==> src/rtl/linha_pkg.sv <==
// Shared definitions for the bottling line: sealing-station state encodings,
// default sealing parameters and cork-system limits.
package linha_pkg;

    typedef enum logic [2:0] {
        StIdle         = 3'd0,
        StEsteira      = 3'd1,
        StAguardaRolha = 3'd2,
        StVedando      = 3'd3,
        StLibera       = 3'd4,
        StCheio        = 3'd5,
        StFalha        = 3'd6
    } estado_t;

    localparam int unsigned CiclosVedacaoPadrao   = 8;
    localparam int unsigned TimeoutRolhaPadrao    = 1000;
    localparam int unsigned WTimerPadrao          = 16;

    // Cork-supply limits shared with sistema_rolhas and sistema_garrafas.
    localparam int unsigned CapacidadeRolhasLinha = 99;
    localparam int unsigned CapacidadeDispensador = 20;
    localparam int unsigned LimiteDuzias          = 10;

endpackage

==> src/rtl/temporizador_vedacao.sv <==
// Loadable saturating up-counter with synchronous clear and a terminal-count flag
// (count >= limit). Shared by the sealing-time and cork-timeout functions.
module temporizador_vedacao #(
    parameter int unsigned W = 16
) (
    input  logic         clk,
    input  logic         rst,
    input  logic         clr,
    input  logic         load,
    input  logic [W-1:0] load_value,
    input  logic         en,
    input  logic [W-1:0] limit,
    output logic         tc
);

    logic [W-1:0] count_q;

    always_ff @(posedge clk) begin
        if (rst || clr) begin
            count_q <= '0;
        end else if (load) begin
            count_q <= load_value;
        end else if (en && (count_q != {W{1'b1}})) begin
            count_q <= count_q + 1'b1;
        end
    end

    assign tc = (count_q >= limit);

endmodule

==> src/rtl/fsm_vedacao.sv <==
// Sealing-station controller: stops the conveyor at a bottle, consumes one cork,
// runs the sealing actuator and releases the bottle. Optional macro VEDACAO_TIMEOUT_EN
// adds a cork-wait timeout into FALHA.
module fsm_vedacao
    import linha_pkg::*;
#(
    parameter int unsigned CICLOS_VEDACAO = CiclosVedacaoPadrao,
    parameter int unsigned TIMEOUT_ROLHA  = TimeoutRolhaPadrao,
    parameter int unsigned W_TIMER        = WTimerPadrao
) (
    input  logic       CLOCK,
    input  logic       RESET,
    input  logic       ENABLE_LINHA,
    input  logic       SENSOR_GARRAFA,
    input  logic       ROLHAS_DISPONIVEIS,
    input  logic       ALARME_SEM_ROLHA,
    input  logic       LIMITE_DUZIAS,
    output logic       DECREMENTA_ROLHA,
    output logic       INCREMENTA_GARRAFA,
    output logic       MOTOR_ESTEIRA,
    output logic       ATUADOR_VEDACAO,
    output logic       ALARME_VEDACAO,
    output logic [2:0] ESTADO
);

    localparam logic [W_TIMER-1:0] LimVedacao = W_TIMER'(CICLOS_VEDACAO - 1);
    localparam logic [W_TIMER-1:0] LimTimeout = W_TIMER'(TIMEOUT_ROLHA - 1);

    estado_t state_q, state_d;

    logic motor_d, atuador_d, alarme_d, decrementa_d, incrementa_d;
    logic timer_clr, timer_en, timer_tc;
    logic [W_TIMER-1:0] timer_limit;

    // Timer restarts on every state change, so it always counts cycles spent in
    // the current state.
    assign timer_clr   = (state_d != state_q);
    assign timer_en    = (state_q == StAguardaRolha) || (state_q == StVedando);
    assign timer_limit = (state_q == StVedando) ? LimVedacao : LimTimeout;

    temporizador_vedacao #(
        .W (W_TIMER)
    ) u_temporizador (
        .clk        (CLOCK),
        .rst        (RESET),
        .clr        (timer_clr),
        .load       (1'b0),
        .load_value ({W_TIMER{1'b0}}),
        .en         (timer_en),
        .limit      (timer_limit),
        .tc         (timer_tc)
    );

    always_comb begin
        state_d = state_q;
        unique case (state_q)
            StIdle: begin
                if (ENABLE_LINHA && !LIMITE_DUZIAS) state_d = StEsteira;
            end
            StEsteira: begin
                if (SENSOR_GARRAFA)     state_d = StAguardaRolha;
                else if (!ENABLE_LINHA) state_d = StIdle;
            end
            StAguardaRolha: begin
                if (ROLHAS_DISPONIVEIS)    state_d = StVedando;
                else if (ALARME_SEM_ROLHA) state_d = StFalha;
`ifdef VEDACAO_TIMEOUT_EN
                else if (timer_tc)         state_d = StFalha;
`endif
            end
            StVedando: begin
                if (timer_tc) state_d = StLibera;
            end
            StLibera: begin
                // Enable/limit changes only take effect once the bottle has left.
                if (!SENSOR_GARRAFA) begin
                    if (ENABLE_LINHA && !LIMITE_DUZIAS) state_d = StEsteira;
                    else if (LIMITE_DUZIAS)             state_d = StCheio;
                    else                                state_d = StIdle;
                end
            end
            StCheio: begin
                state_d = StCheio;
            end
            StFalha: begin
                if (ROLHAS_DISPONIVEIS) state_d = StAguardaRolha;
            end
            default: begin
                state_d = StIdle;
            end
        endcase
    end

    // Outputs are registered alongside the state, so they follow state_d.
    always_comb begin
        motor_d      = (state_d == StEsteira) || (state_d == StLibera);
        atuador_d    = (state_d == StVedando);
        alarme_d     = (state_d == StCheio) || (state_d == StFalha);
        decrementa_d = (state_q == StAguardaRolha) && (state_d == StVedando);
        incrementa_d = (state_q == StVedando) && (state_d == StLibera);
    end

    always_ff @(posedge CLOCK) begin
        if (RESET) begin
            state_q            <= StIdle;
            MOTOR_ESTEIRA      <= 1'b0;
            ATUADOR_VEDACAO    <= 1'b0;
            ALARME_VEDACAO     <= 1'b0;
            DECREMENTA_ROLHA   <= 1'b0;
            INCREMENTA_GARRAFA <= 1'b0;
        end else begin
            state_q            <= state_d;
            MOTOR_ESTEIRA      <= motor_d;
            ATUADOR_VEDACAO    <= atuador_d;
            ALARME_VEDACAO     <= alarme_d;
            DECREMENTA_ROLHA   <= decrementa_d;
            INCREMENTA_GARRAFA <= incrementa_d;
        end
    end

    assign ESTADO = state_q;

endmodule
==> config.mk <==
export PLATFORM = asap7
export DESIGN_NAME = fsm_vedacao
export DESIGN_NICKNAME = d
export VERILOG_FILES = /design/src/rtl/linha_pkg.sv /design/src/rtl/temporizador_vedacao.sv /design/src/rtl/fsm_vedacao.sv
export SDC_FILE = /design/constraint.sdc
export NUM_CORES = 1
export LEC_CHECK = 0
export ABC_AREA = 1
export BUFFER_PORTS_ARGS = -buffer_cell BUFx2_ASAP7_75t_R
export CORE_UTILIZATION = 30
export CORNER = BC
export DETAILED_ROUTE_END_ITERATION = 10
export GPL_TIMING_DRIVEN = 0
export HOLD_SLACK_MARGIN = 15.0
export PLACE_DENSITY = 0.56
export SETUP_SLACK_MARGIN = 10.0
export SYNTH_ARGS = -nofsm -noshare
export SYNTH_HDL_FRONTEND = slang
export SYNTH_SLANG_ARGS = --single-unit
==> constraint.sdc <==
# times in ps, capacitances in fF
create_clock -name CLOCK -period 230 [get_ports CLOCK]
set_input_delay 11.5 -clock CLOCK [delete_from_list [all_inputs] [get_ports CLOCK]]
set_output_delay 11.5 -clock CLOCK [all_outputs]
set_load 5 [all_outputs]
=== After elaboration in Yosys (flattened, before gate mapping) ===
Index checks and enable logic that the tools add are counted.

* Flip-flop bits (word level): 24
* Input bits: 7

* Add/subtract/negate cells: 1
* $lt $le $gt $ge: 1
* Equality and inequality tests: 13
* Mux-type cells: 12
* Reduce and logical (&&, ||, !) cells: 10

{| class="wikitable"
|+ Operators by type and width
! operator !! count
|-
| 3-bit two-way mux || 10
|-
| 3-bit one-hot mux with 7 select lines || 1
|-
| 3-bit equality test (second input constant) || 6
|-
| 16-bit by 1-bit adder with 16-bit output (second input constant) || 1
|-
| 16-bit by 10-bit >= comparator with 1-bit output || 1
|-
| 16-bit inequality test (second input constant) || 1
|-
| 10-bit two-way mux || 1
|-
| 3-bit by 2-bit equality test with 1-bit output (second input constant) || 3
|-
| 3-bit by 1-bit equality test with 1-bit output (second input constant) || 2
|-
| 1-bit logical AND || 4
|-
| 1-bit logical OR || 4
|-
| 3-bit zero test || 1
|-
| 3-bit inequality test || 1
|-
| 1-bit zero test || 1
|}

=== Depth between registers and ports, before layout ===
Gate-level depths: netlist of the first run.

* Depth in word-level cells: 7
* Gate-level depth with buffers: 11
* Depth with buffers taken out: 9

=== By module ===
Synthesis of the first run repeated with hierarchy kept, for this count alone.

* Cell total of the unflattened synthesis: 295
* Area, all modules: 35.036 um^2

{| class="wikitable"
|+ Modules (own cells, without submodules)
! module !! times used !! cells an instance !! area each (um^2) !! seq. area each (um^2)
|-
| temporizador_vedacao || 1 || 210 || 24.378 || 4.666
|-
| fsm_vedacao || 1 || 85 || 10.658 || 2.333
|}

=== Least setup slack after synthesis of the first run ===
Ideal clock, no wire load.

* Path kind: register to register
* Start: register u_temporizador.count_q[0]
* End: register u_temporizador.count_q[10]
* Arrival: 214.7 ps
* Setup slack: 0.0 ps
* Stages on the path, launching flop included: 10
* Path buffers: 1
* Cell sequence: DFFHQNx1 > NOR2x1 > NAND3x1 > NOR3x1 > NAND3x1 > OAI21x1 > BUFx3 > NOR2x1 > NOR2x1 > NOR2x2

* Word-level cells in the longest chain between the ends: 5
* Elaborated cells on any way between the ends: 8

{| class="wikitable"
|+ Ends and longest elaborated chain
! what !! line !! source
|-
| start, declared || temporizador_vedacao.sv:16 || <nowiki>logic [W-1:0] count_q;</nowiki>
|-
| start signal, assigned || temporizador_vedacao.sv:22 || <nowiki>count_q <= load_value;</nowiki>
|-
| start signal, assigned || temporizador_vedacao.sv:24 || <nowiki>count_q <= count_q + 1'b1;</nowiki>
|-
| 16-bit by 10-bit >= comparator with 1-bit output || temporizador_vedacao.sv:28 || <nowiki>assign tc = (count_q >= limit);</nowiki>
|-
| 3-bit two-way mux || fsm_vedacao.sv:72 || <nowiki>if (timer_tc) state_d = StLibera;</nowiki>
|-
| 3-bit one-hot mux with 7 select lines || fsm_vedacao.sv:56 || <nowiki>unique case (state_q)</nowiki>
|-
| 3-bit inequality test || fsm_vedacao.sv:37 || <nowiki>assign timer_clr = (state_d != state_q);</nowiki>
|-
| 1-bit logical OR || temporizador_vedacao.sv:19 || <nowiki>if (rst || clr) begin</nowiki>
|}

Parallel ways exist; a longest one is shown, timed or not.
A chain may end at the register's enable or synchronous reset.

=== Worst setup path in the final report of the first run ===
* Start: register state_q[0] (netlist: ESTADO[0])
* End: register u_temporizador.count_q[13]

* Word-level cells in the longest chain between the ends: 7
* Elaborated cells on any way between the ends: 22

{| class="wikitable"
|+ Ends and longest elaborated chain
! what !! line !! source
|-
| start, declared || fsm_vedacao.sv:29 || <nowiki>estado_t state_q, state_d;</nowiki>
|-
| start signal, assigned || fsm_vedacao.sv:105 || <nowiki>state_q <= StIdle;</nowiki>
|-
| start signal, assigned || fsm_vedacao.sv:112 || <nowiki>state_q <= state_d;</nowiki>
|-
| 3-bit by 2-bit equality test with 1-bit output || fsm_vedacao.sv:38, fsm_vedacao.sv:39, fsm_vedacao.sv:56 ||
|-
| 10-bit two-way mux || fsm_vedacao.sv:39 || <nowiki>assign timer_limit = (state_q == StVedando) ? LimVedacao : LimTimeout;</nowiki>
|-
| 16-bit by 10-bit >= comparator with 1-bit output || temporizador_vedacao.sv:28 ||
|-
| 3-bit two-way mux || fsm_vedacao.sv:72 ||
|-
| 3-bit one-hot mux with 7 select lines || fsm_vedacao.sv:56 ||
|-
| 3-bit inequality test || fsm_vedacao.sv:37 ||
|-
| 1-bit logical OR || temporizador_vedacao.sv:19 ||
|}

Parallel ways exist; a longest one is shown, timed or not.

==> results of run 1 <==
-- metrics by stage --
stage / power [W] / setup TNS (ps)
after global placement: 0.000245 / -211
after detailed placement: 0.000245 / -200
after floorplan: 0.000234 / 0
final: 0.000327 / 0
after global routing: 0.000337 / 0
after CTS: 0.000325 / 0
-- cells by family after synthesis --
| logic type | synth area share (%) |
|---|---|
| simple gates | 41.7 |
| compound gates | 18.4 |
| buf+inv | 10.5 |
| flops | 23.9 |
| xor+xnor | 5.47 |
-- worst reg2reg max path, stage by stage, from the launching register on --
cell      delay [ps]
DFFHQNx1          43
BUFx12            22
NOR2x2            13
NAND2x2           13
OAI21x1           15
NAND2x2           13
AOI21x1           13
OAI21x1           14
NOR2x1            10
OAI21x1           21
BUFx12            28
NOR2x2            10
-- repair_timing --
| item | in CTS | in global routing |
|---|---|---|
| pin swaps | 6 | 13 |
| gates cloned | 1 | 1 |
| resized for setup | 10 | 15 |
| setup buffers | 9 | 12 |
| endpoints found under the setup margin | 16 | 16 |
| endpoints found under the hold margin | 8 | 0 |
| hold buffers | 6 | 0 |
-- synthesized netlist by cell type --
library cell / count
AND2x2: 2
AND3x1: 2
AO21x1: 2
AOI211x1: 2
AOI21x1: 19
AOI22x1: 1
BUFx12f: 2
BUFx2: 5
BUFx3: 3
BUFx6f: 3
DFFHQNx1: 24
INVx1: 28
INVx2: 1
INVx5: 2
NAND2x1: 25
NAND2x2: 3
NAND3x1: 6
NOR2x1: 50
NOR2x2: 11
NOR3x1: 12
OA21x2: 3
OAI21x1: 19
OR3x1: 1
OR4x1: 3
XNOR2x2: 3
XOR2x2: 7
-- layer usage --
layer,GRT usage (%),up-vias
M4,1.33,6
M6,0,0
M1,-,837
M5,0.779,0
M7,0,-
M3,9.23,37
M2,10.8,1053
-- path summary, 6_finish.rpt --
| check | startpoint | endpoint |
|---|---|---|
| setup reg to reg | ESTADO[0] | u_temporizador.count_q[13] |
| setup / recovery | ESTADO[0] | u_temporizador.count_q[13] |
| hold reg to reg | u_temporizador.count_q[3] | u_temporizador.count_q[3] |
| hold / removal | RESET | ESTADO[0] |
-- area by class of cell --
cell class / count / area, um2 / area share (%)
timing repair buffer: 41 / 3.51 / 9.58
multi-input combinational: 172 / 20.6 / 56.2
inverter: 31 / 1.56 / 4.25
sequential: 24 / 7.03 / 19.2
buffer: 13 / 1.56 / 4.25
clock buffer: 4 / 0.292 / 0.795
tap: 72 / 2.10 / 5.73
-- sequential cells by signal (all words and copies together), names as in the netlist --
name and cells:
ESTADO 3, u_temporizador.count_q 16, INCREMENTA_GARRAFA 1, ATUADOR_VEDACAO 1, ALARME_VEDACAO 1, DECREMENTA_ROLHA 1
MOTOR_ESTEIRA 1
-- power groups by stage --
stage	Clock, W	Sequential [W]	Combinational (W)
floorplan	0	0.000169	0.0000650
global placement	0	0.000169	0.0000765
detailed placement	0	0.000169	0.0000765
CTS	0.0000761	0.000162	0.0000876
global route	0.0000796	0.000162	0.0000960
finish	0.0000735	0.000162	0.0000923
==> summary.md, run 1 <==
| Metric | Value |
|---|---|
| Status | complete, no violations |
| Num ports | 15 |
| Fillers | 476 |
| CP Capture Type | flop |
| Min-delay worst type | primary input to flop |
| H-tree lvl count | 1 |
| Most common cell on crit path | OAI21x1 |
| Slew @ Worst Pin | between 50 and 60 ps |
| Final Routed Wirelength | 503 um |
| Remaining DRCs | 0 |
| Final Skew | about 3.9 ps |
| Synthesized instance count | 239 |
| Post-layout util | between 30% and 40% |
| Worst-path clk slew | roughly 30 ps |
| Maximum Capacitance Violations | 0 |
| Final setup vio count | 0 |
| Worst path cell trace | BUFx12, NOR2x2, NAND2x2, OAI21x1, NAND2x2, AOI21x1, OAI21x1, NOR2x1, OAI21x1, BUFx12, NOR2x2 |
| First-pass GRT wire length | about 800 um |
| Hold Violations, Final | 0 |
| Vias in the first global route | roughly 1800 |
| Switching Share | 33.0% |
| Diode count | 0 |
| CP max stage cell | DFFHQNx1 |
| Flop pwr share | roughly half |
| M3 wire length | 248 um |
| Crit. path cell count | 11 |
| DR WL/cell | roughly 1.4 um |
| Final period util | 93.4% |
| Min-Delay Path Depth | 5 |
| Starting Density | 30.7% |
| Worst R2R Path Depth | 11 |
| CP max stage delay | ~43 ps |
| Die height | between 10 and 15 um |
| Hold slack | ~19 ps |
| Cell Area, Synth | roughly 30 um2 |
| Tmin final | 215 ps |
| CTS tree | done |
| Number of CTS-inserted buffers | 3 |
| Pre-CTS setup slack | -21.8 ps |
| Ys Warns | 1 |
| Gpl congestion | 0.509 |
| Net Switching | 0.000108 W |
| Leak | between 20 and 25 nW |
| VDD IR max | a little over 4000 uV |
| Post-DP HPWL | roughly 370 um |
| Design area | around 37 um2 |
| Via density | 5.41 |
| Buffers & Inverters on Critical Path | 2 |
| Dpl cells | 324 |
| Unrepaired setup endpoints after global routing | yes |
| Later-pin clock latency in the skew report | between 30 and 40 ps |
| Netlist cell types | 26 |
| Critical Path Source Type | flop |
| Post-route insts no fill | around 360 |
| CP top delay family | compound AO/OA/AOI/OAI gates |
| Drt initial violations | 17 |
| Final WS setup | approximately 15 ps |
| Die width | between 10 and 15 um |
| Critical Path RT | about 270 ps |
| PortBufs | 13 |
| Gr usage total | approximately 4.6% |
| Post-synthesis sequential area ratio | a little under a quarter |
| Final ANT Viol Nets | 0 |
| Most frequent cells in the layout | NOR2x1 (45), INVx1 (26), BUFx2 (26) |
| Num Clock Sinks | 24 |
| Placement row count | 36 |
| Clock power share | between 20% and 30% |
| Final net count | 293 |
| First drt pass iteration count | 2 |
| GRT overflow | 0 |
| Dpl cell area | roughly 33 um2 |
| Slew headroom | between 80% and 90% |
| P_int | 0.000219 W |
| Internal reg-to-reg setup slack | ~15 ps |
| Core area | around 96 um2 |
| M2 wire length | approximately 220 um |
| Combinational fraction of design power | between 20 and 30% |
| Clock buffer depth | 2 |
| Synth area leaders | DFFHQNx1 (24%), NOR2x1 (15%), AOI21x1 (7.6%), OAI21x1 (7.6%), NAND2x1 (7.5%) |
| Root buffer selected by CTS | BUFx2 |
| Post-synth top area share | between 20% and 30% |
| Max Slew Vio Count | 0 |
| Synth area leader | DFFHQNx1 |
| M4 wire len | 27 um |
| Worst setup path class | flop to flop |
| Worst Path Max Fanout | 7 |
| P&R area growth vs syn | 25.1% |
| Max Used Layer | M5 |
| Total die area | around 140 um2 |
| Most common cell after layout, fill and taps aside | NOR2x1 |
| Fmax | 4650 MHz |
| Largest net degree at the start of global routing | 14 |
| Post-synth net total | approximately 250 |
| Vias | around 1900 |
| Synthesized flop and latch total | 24 |
| Fraction of layout cells with a size suffix above 1 | 38.9% |
| Crit path DAT | roughly 250 ps |
| Pwr dens | approximately 9000 nW/um2 |
| Synthesized area per cell | around 0.12 um2 |
No activity file was read; power rests on OpenSTA's default activity.
==> run 2: changes to the inputs <==
==> constraint.sdc (replaced) <==
# times in ps, capacitances in fF
create_clock -name CLOCK -period 195 [get_ports CLOCK]
set_input_delay 9.75 -clock CLOCK [delete_from_list [all_inputs] [get_ports CLOCK]]
set_output_delay 9.75 -clock CLOCK [all_outputs]
set_load 0.5 [all_outputs]
==> summary.md, run 2 (synthesis gave the netlist of run 1 again) <==
| Metric | Value |
|---|---|
| Status | finished with violations |
| Failing checks | negative setup slack |
| Clock buffer depth | 2 (unchanged) |
| GR Util M3 | 10.2% (+0.98 points) |
| First-pass GRT wire length | 881 um (+7.8%) |
| Worst setup path class | flop to flop |
| Final setup vio count | 17 (+17) |
| Num Clock Sinks | 24 (unchanged) |
| Total die area | 141 um2 (unchanged) |
| Min-delay worst type | primary input to flop |
| H-tree lvl count | 1 (unchanged) |
| Final WS setup | -20.6 ps (-35.7 ps) |
| Vias | 2009 (+3.9%) |
| Leak | 26.5 nW (+8.0%) |
| Drt initial violations | 3 (-14) |
| Worst-path clk slew | 33 ps (+3 ps) |
| Post-DP HPWL | 364 um (-0.93%) |
| Number of CTS-inserted buffers | 3 (unchanged) |
| CP max stage delay | 43 ps (about the same) |
| M2 Resource Use GR | 11.1% (+0.34 points) |
| Fraction of layout cells with a size suffix above 1 | 44.9% (+6.0 points) |
| Worst Path Max Fanout | 7 (unchanged) |
| First drt pass iteration count | 2 (unchanged) |
| Setup_tns | -258 ps (-258 ps) |
| Root buffer selected by CTS | BUFx2 |
| Final ANT Viol Nets | 0 (unchanged) |
| Tmin final | 216 ps (+0.720 ps) |
| Hold Violations, Final | 0 (unchanged) |
| VDD IR max | 2880 uV (-29%) |
| Overall Power | 0.000405 W (+24%) |
| Gr usage total | 4.84% (+0.28 points) |
| Remaining DRCs | 0 (unchanged) |
| Starting Density | 30.7% (unchanged) |
| Placement row count | 36 (unchanged) |
| Worst path cell trace | BUFx12, INVx2, OR3x1, OA21x2, NAND2x1, OAI21x1, NOR2x1, OAI21x1, BUFx12, NOR2x2 |
| GR Layer Usage M4 | 1.33% (unchanged) |
| Slew headroom | 81.5% (+0.17 points) |
| Die height | 11.9 um (unchanged) |
| Max Slew Vio Count | 0 (unchanged) |
| Diode count | 0 (unchanged) |
| Vias in the first global route | 1934 (+8.0%) |
| CP max stage cell | DFFHQNx1 |
| Post-layout util | 40.4% (+2.0 points) |
| Maximum Capacitance Violations | 0 (unchanged) |
| Crit path DAT | 245 ps (-8 ps) |
| Final Skew | 3.68 ps (-0.198 ps) |
| Most common cell after layout, fill and taps aside | NOR2x1 |
| Slew @ Worst Pin | 59.4 ps (-0.543 ps) |
| Pwr dens | 10500 nW/um2 (+17%) |
| DR WL/cell | 1.46 um (+4.0%) |
| Num ports | 15 (unchanged) |
| Final net count | 304 (+3.8%) |
| Die width | 11.9 um (unchanged) |
| Later-pin clock latency in the skew report | 38 ps (about the same) |
| Post-route insts no fill | 368 (+3.1%) |
| PortBufs | 13 (unchanged) |
| Max reg flops | 16 (unchanged) |
| Fmax | 4640 MHz (-0.33%) |
| Largest net degree at the start of global routing | 14 (unchanged) |
| CP Capture Type | flop |
| CTS tree | done |
| Most frequent cells in the layout | NOR2x1 (39), BUFx3 (31), INVx1 (25), BUFx2 (25), NOR2x2 (22) |
| Critical Path RT | 225 ps (-43 ps) |
| Final Routed Wirelength | 539 um (+7.2%) |
| Unrepaired setup endpoints after global routing | yes |
| Final period util | 111% (+17 points) |
| Most Crowded Layer GR | M2 |
| Core area | 95.5 um2 (unchanged) |
| Dpl cells | 324 (unchanged) |
| Gpl congestion | 0.517 (+1.5%) |
| GRT overflow | 0 (unchanged) |
| Critical Path Source Type | flop |
| P&R area growth vs syn | 31.7% |
| Via density | 5.46 (+0.83%) |
| Most flops, register | u_temporizador.count_q |
| Internal reg-to-reg setup slack | -21 ps (-36 ps) |
run 2: cell count changes in the layout (fill, tap and decap cells not counted), moves of 2 or more:
cell    delta
BUFx6f     +4
NOR2x1     -6
BUFx3      +8
NOR3x2     +2
NOR2x2     +6
NOR3x1     -2
run 2: area by class of cell:
class / instances / area (um2)
buffer: 13 / 1.69
clock buffer: 4 / 0.335
fill: 467 / 56.9
inverter: 31 / 1.62
multi-input combinational: 172 / 21.3
sequential: 24 / 7.04
tap: 72 / 2.10
timing repair buffer: 52 / 4.55
run 2: critical path, delay by kind of cell, from the launching register on:
family,cells,cell delay [ps]
AOI/OAI and AO/OA,3,44
DFF,1,43
buffers and inverters,3,61
and+or+nand+nor,4,52
run 2: metal layers:
layer  wire length, um  share of wire [%]
M7                   0                  0
M6                   0                  0
M5                   4               0.74
M4                  28                5.2
M3                 279                 52
M2                 226                 42
run 2: where the power goes:
group / switching (W) / internal, W
registers: 0.00000147 / 0.000189
logic: 0.0000681 / 0.0000512
clock network: 0.0000614 / 0.0000334
run 2: worst paths after layout:
| kind | cells after the start | from | to |
|---|---|---|---|
| setup / recovery | 10 | ESTADO[0] | u_temporizador.count_q[12] |
| hold / removal | 6 | LIMITE_DUZIAS | MOTOR_ESTEIRA |
| setup reg to reg | 10 | ESTADO[0] | u_temporizador.count_q[12] |
| hold reg to reg | 3 | u_temporizador.count_q[3] | u_temporizador.count_q[3] |
run 2: through the flow:
stage | hold slack [ps] | area, um2 | worst slack (ps)
final | 22.1 | 38.6 | -20.6
after global routing | 21.5 | 38.6 | -26.3
after CTS | 19.9 | 37.2 | -18.0
after detailed placement | 24.3 | 32.8 | -53.1
after global placement | 24.7 | 32.8 | -52.3
after floorplan | 6.15 | 29.7 | -32.6
run 2: repair_timing:
item	4_1_cts	5_1_grt
resized for setup	30	9
setup buffers	21	12
cloned	2	0
endpoints found under the hold margin	8	0
hold buffers	7	0
endpoints found under the setup margin	20	20
pin swaps	20	17
==> run 3: changes to the inputs <==
Settings changed: SYNTH_HIERARCHICAL set to 1, SYNTH_MINIMUM_KEEP_SIZE set to 0.
==> summary.md, run 3 <==
| Metric | Value |
|---|---|
| Synth area leaders | DFFHQNx1 (20%), AOI21x1 (13%), NAND2x1 (8.2%), NOR2x1 (6.0%), AND2x2 (5.2%) |
| DR WL/cell | 1.26 um (-14%) |
| Final Routed Wirelength | 573 um (+6.3%) |
| Post-route insts no fill | 453 (+23%) |
| Synthesized instance count | 295 (+23%) |
| Critical Path RT | 229 ps (+4 ps) |
| Num ports | 15 (unchanged) |
| Ys Warns | 33 (+32) |
| PortBufs | 14 (+1) |
| Final WS setup | -113 ps (-92.3 ps) |
| Gpl congestion | 0.530 (+2.7%) |
| Final ANT Viol Nets | 0 (unchanged) |
| Post-layout util | 38.2% (-2.3 points) |
| Tmin final | 308 ps (+92.3 ps) |
| Fillers | 583 (+25%) |
| Most frequent cells in the layout | INVx1 (39), AOI21x1 (39), TIELOx1 (33) |
| First drt pass iteration count | 2 (unchanged) |
| Maximum Capacitance Violations | 0 (unchanged) |
| Count leader, synth | INVx1 |
| M4 wire len | 15 um (-46%) |
| Commonest cells in the synthesized netlist | INVx1 (40), AOI21x1 (39), NAND2x1 (33) |
| Worst path cell trace | BUFx12, NOR2x2, NAND2x2, XOR2x2, AND2x4, AND4x1, AOI21x1, OAI21x1, INVx2, NAND3x2, NAND2x1, NOR2x1, AND3x1, OAI21x1, OR2x2, BUFx6f, BUFx12f, AOI21x1 |
| Fraction of layout cells with a size suffix above 1 | 35.7% (-9.2 points) |
| Number of CTS-inserted buffers | 3 (unchanged) |
| Fmax | 3250 MHz (-30%) |
| Combinational fraction of design power | 37.9% (+8.4 points) |
| Placement row count | 39 (+8.3%) |
| Dpl cell area | 40.2 um2 (+23%) |
| Num Clock Sinks | 24 (unchanged) |
| Drt initial violations | 19 (+16) |
| CTS tree | done |
| Worst setup path class | flop to flop |
| Most flops, register | u_temporizador/count_q |
| Max Slew Vio Count | 0 (unchanged) |
| Failing checks | negative setup slack |
| Vias | 2337 (+16%) |
| Die width | 12.8 um (+7.7%) |
| M3 wire length | 280 um (+0.36%) |
| Min-delay worst type | primary input to flop |
| Final Skew | 2.16 ps (-1.52 ps) |
| P_int | 0.000345 W (+26%) |
| Cell Area, Synth | 35.0 um2 (+19%) |
| Max reg flops | 16 (unchanged) |
| Worst-path clk slew | 21 ps (-11 ps) |
| Switching Share | 34.6% (+2.2 points) |
| Post-synthesis sequential area ratio | 20.0% (-3.9 points) |
| Worst Path Max Fanout | 6 (-1) |
| Slew headroom | 75.9% (-5.5 points) |
| Gr usage total | 4.54% (-0.30 points) |
| Remaining DRCs | 0 (unchanged) |
| Leak | 28.2 nW (+6.5%) |
| First-pass GRT wire length | 991 um (+12%) |
| Synth area leader | DFFHQNx1 |
| Die height | 12.8 um (+7.7%) |
| CP max stage cell | DFFHQNx1 |
| Dpl cells | 423 (+31%) |
| Synthesized area per cell | 0.119 um2 (-3.2%) |
| GRT overflow | 0 (unchanged) |
| Total die area | 164 um2 (+16%) |
| Slew @ Worst Pin | 77.0 ps (+17.7 ps) |
| Critical Path Source Type | flop |
| Synthesized flop and latch total | 24 (unchanged) |
| M2 wire length | 262 um (+16%) |
| Netlist cell types | 41 (+58%) |
| Async SR Flop Fraction | 0% (unchanged) |
| Core area | 113 um2 (+18%) |
| Via density | 5.16 (-5.5%) |
| Pre-CTS setup slack | -159 ps (-106 ps) |
| Final setup vio count | 23 (+6) |
| Flop pwr share | 40.7% (-6.4 points) |
| Vias in the first global route | 2273 (+18%) |
| Predominant post-synthesis flop cell | DFFHQNx1 |
| Root buffer selected by CTS | BUFx4 |
| Clock power share | 21.4% (-2.0 points) |
| P&R area growth vs syn | 23.2% |
| Final net count | 383 (+26%) |
| Net Switching | 0.000182 W (+39%) |
| Pwr dens | 12200 nW/um2 (+16%) |
| Starting Density | 31.0% (+0.27 points) |
| Final period util | 158% (+47 points) |
| Later-pin clock latency in the skew report | 41 ps (+3 ps) |
| Post-DP HPWL | 448 um (+23%) |
| Design area | 43.2 um2 (+12%) |
| Diode count | 0 (unchanged) |
| Status | finished with violations |
| Unrepaired setup endpoints after global routing | yes |
| Crit path DAT | 342 ps (+97 ps) |
| H-tree lvl count | 1 (unchanged) |
| Hold Violations, Final | 0 (unchanged) |
| Hold slack | 15.4 ps (-6.66 ps) |
| Clock buffer depth | 2 (unchanged) |
| CP max stage delay | 41 ps (-2 ps) |
| Post-synth top area share | 20.0% (-3.9 points) |
| Largest net degree at the start of global routing | 14 (unchanged) |
| VDD IR max | 3450 uV (+20%) |
| CP Capture Type | flop |
run 3: cell types whose count changed after synthesis, sizes merged, moves of 9 or more:
cell and delta:
AND2 +20, AOI21 +20, INV +17, NAND2 +13, NOR2 -27, OAI21 -9
run 3: final timing paths:
| kind | endpoint | cells after the start | slack (ps) | start |
|---|---|---|---|---|
| setup / recovery | u_temporizador/count_q[13] | 18 | -113 | ESTADO[0] |
| hold / removal | DECREMENTA_ROLHA | 5 | 15 | ROLHAS_DISPONIVEIS |
| setup reg to reg | u_temporizador/count_q[13] | 18 | -113 | ESTADO[0] |
| hold reg to reg | u_temporizador/count_q[0] | 2 | 54 | u_temporizador/count_q[0] |
run 3: power groups by stage:
stage,combinational [W],sequential [W],clock [W]
after floorplan,0.000159,0.000221,0
after global placement,0.000175,0.000222,0
after detailed placement,0.000176,0.000222,0
after CTS,0.000196,0.000215,0.000115
after global routing,0.000209,0.000216,0.000120
final,0.000199,0.000215,0.000113
run 3: routing by layer:
layer | track usage [%] | up-vias | share of wire (%)
M7 | 0 | - | 0
M6 | 0 | 0 | 0
M5 | 1.25 | 0 | 2.4
M4 | 0.656 | 12 | 2.6
M3 | 9.21 | 47 | 49
M2 | 10.8 | 1227 | 46
M1 | - | 1051 | -
run 3: stage by stage:
stage | setup TNS (ps) | power [W]
final | -2126 | 0.000527
after global routing | -2374 | 0.000545
after CTS | -2222 | 0.000526
after detailed placement | -2993 | 0.000398
after global placement | -2927 | 0.000398
after floorplan | -2537 | 0.000380
run 3: layout make-up:
type | count | area (um2) | area share [%]
well taps | 78 | 2.27 | 5.27
plain buffers | 12 | 1.82 | 4.22
clock buffers | 4 | 0.423 | 0.979
inverters | 48 | 2.41 | 5.57
repair buffers | 40 | 3.53 | 8.17
flip-flops and latches | 24 | 7.00 | 16.2
multi-input cells | 209 | 24.1 | 55.7
tie cells | 38 | 1.66 | 3.85
run 3: cell families (layout without fill, tap and decap cells):
| kind of cell | Yosys count | in the layout | share of synthesized area (%) |
|---|---|---|---|
| AOI/OAI and AO/OA | 71 | 71 | 23.8 |
| adders and majority gates | 3 | 3 | 1.12 |
| xor gates and xnor gates | 12 | 12 | 5.53 |
| other | 2 | 38 | 0.250 |
| buffers and inverters | 60 | 104 | 11.4 |
| and+or+nand+nor | 123 | 123 | 37.9 |
| DFF | 24 | 24 | 20.0 |
run 3: critical path: cells and delay by family (launching register included):
family	cells	cell delay, ps
xor gates and xnor gates	1	28
buffers and inverters	4	61
AOI/OAI and AO/OA	4	37
and+or+nand+nor	9	127
DFF	1	41
run 3: what timing repair did:
item                                    CTS  global route
resized for setup                         5             1
cloned                                    1             0
endpoints found under the hold margin     9             0
endpoints found under the setup margin   23            23
pin swaps                                 9             3
setup buffers                            12             5
hold buffers                              8             0
